$ cat src/rtl/c1_src_buf_ctrl.sv
// c1_src_buf_ctrl
// Sequencer for the C1 five-bank source buffer (five identical copies of the
// input image). A frame runs in two phases:
//   LOAD - IMG_W*IMG_H pixels are written through the shared write port.
//   SCAN - the five read ports are driven so that every issued cycle returns
//          one column k of a 5x5 window; bank p supplies window row p.
//
// Optional feature: define C1_SRC_CTRL_PERF_EN to add the 32-bit stall_cnt
// output (SCAN cycles with dn_ready low, cleared on an accepted start).
//
// Ports
//   clk, rst_n            rising-edge clock, asynchronous active-low reset
//   start                 frame start pulse, sampled in IDLE only
//   pix_in, pix_valid     input pixel stream; pix_ready is high in LOAD
//   wr_data, wr_addr, we  buffer write port (one cycle behind acceptance)
//   rd_addr_5P            five read addresses, port p at [ADDR_W*(p+1)-1:ADDR_W*p]
//   dn_ready              MAC array can take a tap next cycle
//   tap_valid, tap_col,   tap qualifiers, aligned with the RAM read data
//   tap_last, frame_last
//   out_row, out_col      output coordinate of the current window
//   busy, done            state != IDLE; one-cycle end-of-frame pulse
`timescale 1ns/1ps

module c1_src_buf_ctrl #(
    parameter int IMG_W  = 32,
    parameter int IMG_H  = 32,
    parameter int ADDR_W = 32,
    parameter int DATA_W = 16
) (
    input  logic                  clk,
    input  logic                  rst_n,
    input  logic                  start,
    input  logic [DATA_W-1:0]     pix_in,
    input  logic                  pix_valid,
    output logic                  pix_ready,
    output logic [DATA_W-1:0]     wr_data,
    output logic [ADDR_W-1:0]     wr_addr,
    output logic                  we,
    output logic [5*ADDR_W-1:0]   rd_addr_5P,
    input  logic                  dn_ready,
    output logic                  tap_valid,
    output logic [2:0]            tap_col,
    output logic                  tap_last,
    output logic                  frame_last,
    output logic [7:0]            out_row,
    output logic [7:0]            out_col,
    output logic                  busy,
    output logic                  done
`ifdef C1_SRC_CTRL_PERF_EN
    ,
    output logic [31:0]           stall_cnt
`endif
);

    localparam int K  = 5;
    localparam int OW = IMG_W - K + 1;
    localparam int OH = IMG_H - K + 1;

    localparam logic [ADDR_W-1:0] NPIX_LAST = ADDR_W'(IMG_W * IMG_H - 1);
    // Base address steps: (c,4)->(c+1,0) moves back K-2 words,
    // (r,OW-1,4)->(r+1,0,0) moves forward IMG_W-OW-K+2 words.
    localparam logic [ADDR_W-1:0] COL_BACK  = ADDR_W'(K - 2);
    localparam logic [ADDR_W-1:0] ROW_FWD   = ADDR_W'(IMG_W - OW - K + 2);
    localparam logic [7:0]        OW_LAST   = 8'(OW - 1);
    localparam logic [7:0]        OH_LAST   = 8'(OH - 1);
    localparam logic [2:0]        K_LAST    = 3'(K - 1);

    typedef enum logic [1:0] {IDLE, LOAD, SCAN, DONE} state_t;

    state_t              state, state_nxt;
    logic [ADDR_W-1:0]   wr_cnt;
    logic [7:0]          r_cnt, c_cnt;
    logic [2:0]          k_cnt;
    logic [ADDR_W-1:0]   base_addr;   // r*IMG_W + c + k, tracked without a multiplier

    logic accept, load_last, issue, scan_last, start_ok;

    assign start_ok  = (state == IDLE) && start;
    assign accept    = (state == LOAD) && pix_valid;
    assign load_last = accept && (wr_cnt == NPIX_LAST);
    assign issue     = (state == SCAN) && dn_ready;
    assign scan_last = issue && (r_cnt == OH_LAST) && (c_cnt == OW_LAST) && (k_cnt == K_LAST);

    always_ff @(posedge clk or negedge rst_n) begin
        if (!rst_n) state <= IDLE;
        else        state <= state_nxt;
    end

    always_comb begin
        state_nxt = state;
        pix_ready = 1'b0;
        busy      = 1'b0;
        done      = 1'b0;
        case (state)
            IDLE: if (start) state_nxt = LOAD;
            LOAD: begin
                pix_ready = 1'b1;
                if (load_last) state_nxt = SCAN;
            end
            SCAN: if (scan_last) state_nxt = DONE;
            DONE: begin
                done      = 1'b1;
                state_nxt = IDLE;
            end
            default: state_nxt = IDLE;
        endcase
        busy = (state != IDLE);
    end

    // Counters: write index and (r, c, k) scan position
    always_ff @(posedge clk or negedge rst_n) begin
        if (!rst_n) begin
            wr_cnt    <= '0;
            r_cnt     <= '0;
            c_cnt     <= '0;
            k_cnt     <= '0;
            base_addr <= '0;
        end else if (start_ok) begin
            wr_cnt    <= '0;
            r_cnt     <= '0;
            c_cnt     <= '0;
            k_cnt     <= '0;
            base_addr <= '0;
        end else begin
            if (accept) wr_cnt <= wr_cnt + 1'b1;
            if (issue) begin
                if (k_cnt == K_LAST) begin
                    k_cnt <= '0;
                    if (c_cnt == OW_LAST) begin
                        c_cnt     <= '0;
                        r_cnt     <= r_cnt + 1'b1;
                        base_addr <= base_addr + ROW_FWD;
                    end else begin
                        c_cnt     <= c_cnt + 1'b1;
                        base_addr <= base_addr - COL_BACK;
                    end
                end else begin
                    k_cnt     <= k_cnt + 1'b1;
                    base_addr <= base_addr + 1'b1;
                end
            end
        end
    end

    // Stage p1: registered write port and read-issue outputs
    logic                 we_p1;
    logic [DATA_W-1:0]    wr_data_p1;
    logic [ADDR_W-1:0]    wr_addr_p1;
    logic [5*ADDR_W-1:0]  rd_addr_p1;
    logic                 vld_p1;
    logic [2:0]           tap_col_p1;
    logic                 tap_last_p1;
    logic                 frame_last_p1;
    logic [7:0]           out_row_p1, out_col_p1;

    always_ff @(posedge clk or negedge rst_n) begin
        if (!rst_n) begin
            we_p1         <= 1'b0;
            wr_data_p1    <= '0;
            wr_addr_p1    <= '0;
            rd_addr_p1    <= '0;
            vld_p1        <= 1'b0;
            tap_col_p1    <= '0;
            tap_last_p1   <= 1'b0;
            frame_last_p1 <= 1'b0;
            out_row_p1    <= '0;
            out_col_p1    <= '0;
        end else begin
            we_p1         <= accept;
            vld_p1        <= issue;
            tap_last_p1   <= issue && (k_cnt == K_LAST);
            frame_last_p1 <= scan_last;
            if (accept) begin
                wr_data_p1 <= pix_in;
                wr_addr_p1 <= wr_cnt;
            end
            if (issue) begin
                for (int p = 0; p < K; p++)
                    rd_addr_p1[p*ADDR_W +: ADDR_W] <= base_addr + ADDR_W'(p * IMG_W);
                tap_col_p1 <= k_cnt;
                out_row_p1 <= r_cnt;
                out_col_p1 <= c_cnt;
            end
        end
    end

    assign we         = we_p1;
    assign wr_data    = wr_data_p1;
    assign wr_addr    = wr_addr_p1;
    assign rd_addr_5P = rd_addr_p1;
    assign tap_valid  = vld_p1;
    assign tap_col    = tap_col_p1;
    assign tap_last   = tap_last_p1;
    assign frame_last = frame_last_p1;
    assign out_row    = out_row_p1;
    assign out_col    = out_col_p1;

`ifdef C1_SRC_CTRL_PERF_EN
    always_ff @(posedge clk or negedge rst_n) begin
        if (!rst_n)                           stall_cnt <= '0;
        else if (start_ok)                    stall_cnt <= '0;
        else if ((state == SCAN) && !dn_ready) stall_cnt <= stall_cnt + 1'b1;
    end
`endif

endmodule

$ cat config.mk
export PLATFORM = ihp-sg13g2
export DESIGN_NAME = c1_src_buf_ctrl
export DESIGN_NICKNAME = d
export VERILOG_FILES = /design/src/rtl/c1_src_buf_ctrl.sv
export SDC_FILE = /design/constraint.sdc
export NUM_CORES = 1
export LEC_CHECK = 0
export ABC_CLOCK_PERIOD_IN_PS = 2000
export BUFFER_PORTS_ARGS = -buffer_cell sg13g2_buf_2
export CAP_MARGIN = 20
export CORE_UTILIZATION = 58
export CTS_BUF_LIST = sg13g2_buf_4
export CTS_CLUSTER_DIAMETER = 50
export DETAILED_ROUTE_END_ITERATION = 10
export PLACE_DENSITY_LB_ADDON = 0.2
export SYNTH_ARGS = -nofsm -noshare
export SYNTH_HDL_FRONTEND = slang
export SYNTH_SLANG_ARGS = --single-unit
$ cat constraint.sdc
create_clock -name clk -period 2 [get_ports clk]
set_input_delay 0.1 -clock clk [delete_from_list [all_inputs] [get_ports clk]]
set_output_delay 0.1 -clock clk [all_outputs]
set_load 0.01 [all_outputs]
==> summary.txt <==
Drt
  – Count of nets left with antenna violations after detail routing: 0
  – DRC violation count after routing: 0
  – Vias post-DR: 11,461
  – Average detailed-routed wire length per instance: 30.0 um
  – Final WL: 54,900 um
  – Via density per instance: 6.26
  – Detailed Routing Iterations Pass 1: 6
  – Violation count after the first detailed-route iteration: 639

Place
  – Routability congestion estimate from global placement: 0.528
  – Port Buffer Count: 254
  – Dpl hpwl: 42,400 um
  – Worst slack at placement: 277 ps

Die
  – Number of cell rows: 55
  – Die Area: 0.0612 mm^2
  – Chip Width: 247 um
  – # IOs: 255
  – Core ar.: 0.0441 mm^2
  – Initial standard-cell utilization of the core: 59.4%
  – Tapcells: 0
  – Die Y-Extent: 247 um

Clock network
  – Clock-pin slew on the worst setup and hold paths: 50 ps
  – Clock buffer depth: 3
  – Number of levels the H-tree was split into: 3
  – TritonCTS clock tree: built
  – Number of instances resized during post-cts repair: 0
  – Latest clock arrival within the worst-skew pair: 410 ps
  – Setup Buffers After CTS: 0
  – Clock Tree Root: buf_4
  – CTS Buf Count: 52
  – Sink Count: 292

Power and ir drop
  – Switching Power: 0.00187 W
  – Highest ir drop seen on vdd: 6.66 mV
  – Internal Power: 0.00945 W
  – Leakage Power: 1070 nW
  – Power per cell area: 382 mW/mm^2
  – Flop pwr share: 72.1%
  – Switching part of the total: 16.5%
  – Relative contribution of the clock network to total power: 22.4%
  – Part of the total power dissipated in combinational logic: 5.5%

Worst hold path
  – Hold Path Class: primary input to register
  – Endpoint, Worst Hold: wr_cnt[21]$_DFFE_PN0P_
  – Hold path startpoint: start
  – Hold path cells: 3

Synth
  – Number of warnings issued by yosys: 1
  – Average cell area after synthesis: 18.0 um^2
  – Distinct cell type count of the synthesized netlist: 36
  – Net count after synthesis: 1,479
  – Cell count after synthesis: 1,458
  – Post-Syn Area: 0.0262 mm^2
  – Post-synthesis sequential element count: 292
  – Share of the yosys chip area belonging to registers: 54.6%
  – Ys flop type: dfrbpq_1

Global routing
  – Initial antenna violation count: 0
  – Remaining Overflow, GRT: 0
  – Vias in the first global route: 11,761
  – First-pass GRT wire length: 83,500 um
  – Pin count of the biggest net entering global routing: 9
  – Overall track demand over capacity in global routing: 11.5%

Timing
  – RSZ-0062 raised after global routing: no
  – Number of max-fanout violations in the final report: 0
  – Smallest setup slack after layout: 236 ps
  – Relative slew margins: 84.2%
  – Final Slew Violations: 0
  – Total Neg Setup Slack: 0 ps
  – Number of hold violations in the final report: 0
  – Slew at the pin closest to its max-slew limit: 396 ps
  – Fmax achieved: 567 MHz
  – Final worst-path cycle share: 88.2%
  – Clock period minus final worst setup slack: 1760 ps
  – Setup-failing EPs final: 0
  – Final clock skew: 27.3 ps

Job
  – Max_cap viols: 0

Setup path
  – Kind of start point of the critical path: register
  – Worst setup path category: register to register
  – Startpoint of the worst register-to-register path: base_addr[20]$_DFFE_PN0P_
  – Register-to-Register Setup Slack: 240 ps
  – Cell type group with the largest total delay on the critical path: simple AND/OR/NAND/NOR gates
  – Data arrival time of the worst path: 2030 ps
  – Cell chain of the critical path: nand3_1, or4_1, nor4_2, buf_1, nand2_1, xnor2_1, o21ai_1
  – Data required time of the critical path: 2260 ps
  – CP max stage delay: 370 ps
  – Slowest-stage cell, CP: nor4_2
  – Endpoint of the most critical register-to-register path: rd_addr_5P[126]$_DFFE_PN0P_
  – Combined buffer and inverter count along the critical path: 1
  – Type of element capturing the critical path: register
  – Maximum net fanout on the critical path: 8
  – Count of cells along the worst register-to-register path: 7

Final layout
  – Share of layout cells above drive strength 1: 19.6%
  – Final #Nets: 1,828
  – Number of inserted diodes: 0
  – Synthesis-to-layout area growth: 13.3%
  – Util after Layout: 67.2%

Status
  – Status: finished, final reports clean
[layout by cell type, fill, tap and decap left out]
| cell type | instances |
|---|---|
| a21o_1 | 13 |
| a21oi_1 | 32 |
| a21oi_2 | 3 |
| a221oi_1 | 5 |
| a22oi_1 | 16 |
| and2_1 | 19 |
| and3_1 | 5 |
| and4_1 | 8 |
| buf_1 | 167 |
| buf_2 | 263 |
| buf_4 | 57 |
| buf_8 | 1 |
| dfrbpq_1 | 292 |
| dlygate4sd3_1 | 16 |
| inv_1 | 47 |
| inv_2 | 5 |
| inv_4 | 8 |
| inv_8 | 1 |
| mux2_1 | 69 |
| nand2_1 | 213 |
| nand2b_1 | 11 |
| nand2b_2 | 1 |
| nand3_1 | 46 |
| nand3b_1 | 3 |
| nand4_1 | 27 |
| nor2_1 | 94 |
| nor2_2 | 2 |
| nor2b_1 | 4 |
| nor3_1 | 33 |
| nor3_2 | 5 |
| nor4_1 | 13 |
| nor4_2 | 13 |
| o21ai_1 | 168 |
| or2_1 | 6 |
| or3_1 | 16 |
| or4_1 | 4 |
| xnor2_1 | 101 |
| xor2_1 | 44 |
[cell families after synthesis]
family,synth area share [%]
AOI/OAI and AO/OA,8.67
xor gates and xnor gates,8.04
buffers and inverters,6.24
DFF,54.6
muxes,4.78
and+or+nand+nor,17.7
[flip-flops by register name, summed over array words and instances (netlist names), 2 cells and up]
signal	count
rd_addr_5P	136
base_addr	32
wr_addr	32
wr_cnt	32
wr_data	16
c_cnt	8
out_col	8
out_row	8
r_cnt	8
k_cnt	3
tap_col	3
state	2
[synthesized netlist by cell type, types with 27 or more instances]
| cell type | instances | area, um^2 |
|---|---|---|
| xnor2_1 | 101 | 1470 |
| nand4_1 | 27 | 294 |
| nand3_1 | 46 | 417 |
| nor3_1 | 33 | 299 |
| dfrbpq_1 | 292 | 14300 |
| buf_1 | 112 | 813 |
| inv_1 | 39 | 212 |
| o21ai_1 | 168 | 1520 |
| nor2_1 | 94 | 682 |
| nand2_1 | 213 | 1550 |
| a21oi_1 | 32 | 290 |
| xor2_1 | 44 | 639 |
| mux2_1 | 69 | 1250 |
[per-stage QoR]
stage | hold WS, ps | area [um^2] | instances | power, W
2_1_floorplan | 197 | 26200 | 1458 | 0.00861
4_1_cts | 5.77 | 29700 | 1831 | 0.0113
3_3_place_gp | 271 | 28400 | 1737 | 0.00886
5_1_grt | 3.01 | 29700 | 1831 | 0.0116
3_5_place_dp | 275 | 28400 | 1737 | 0.00888
6_report | 13.7 | 29700 | 1831 | 0.0113
[per-layer routing]
layer	wire [um]	vias up	GRT usage [%]
Metal3	25100	224	18.8
Metal2	28200	5392	27.9
Metal5	29	-	0
Metal4	1560	8	0.340
Metal1	-	5837	-
[power groups by stage]
stage / combinational, W / clock [W] / sequential, W
after floorplan: 0.000341 / 0 / 0.00827
after global placement: 0.000590 / 0 / 0.00828
after detailed placement: 0.000599 / 0 / 0.00828
after CTS: 0.000624 / 0.00253 / 0.00816
after global routing: 0.000682 / 0.00274 / 0.00817
final: 0.000625 / 0.00253 / 0.00817
[worst reg2reg max path: stages (launching register included)]
cell,delay [ps]
dfrbpq_1,280
nand3_1,170
or4_1,340
nor4_2,370
buf_1,180
nand2_1,80
xnor2_1,110
o21ai_1,90
[timing repair]
item	in CTS	in global routing
hold buffers	16	0
endpoints found under the setup margin	0	0
endpoints found under the hold margin	16	0
[cell type report]
type | count | area, um^2
clock buffers | 57 | 827
clock inverters | 21 | 178
fillers | 2129 | 14400
inverters | 40 | 220
multi-input cells | 974 | 10200
flip-flops and latches | 292 | 14300
repair buffers | 447 | 3880
[how the worst max path moves through the flow]
stage | from | end | slack, ps | depth (start not counted)
final | base_addr[20]$_DFFE_PN0P_ | rd_addr_5P[126]$_DFFE_PN0P_ | 240 | 7
after global routing | base_addr[20]$_DFFE_PN0P_ | rd_addr_5P[126]$_DFFE_PN0P_ | 60 | 7
after CTS | base_addr[20]$_DFFE_PN0P_ | rd_addr_5P[126]$_DFFE_PN0P_ | 250 | 7
after detailed placement | base_addr[20]$_DFFE_PN0P_ | rd_addr_5P[126]$_DFFE_PN0P_ | 280 | 7
after global placement | base_addr[20]$_DFFE_PN0P_ | rd_addr_5P[126]$_DFFE_PN0P_ | 340 | 7
after floorplan | base_addr[15]$_DFFE_PN0P_ | base_addr[31]$_DFFE_PN0P_ | 610 | 10
Note: power is estimated with default switching activity, not from simulation.
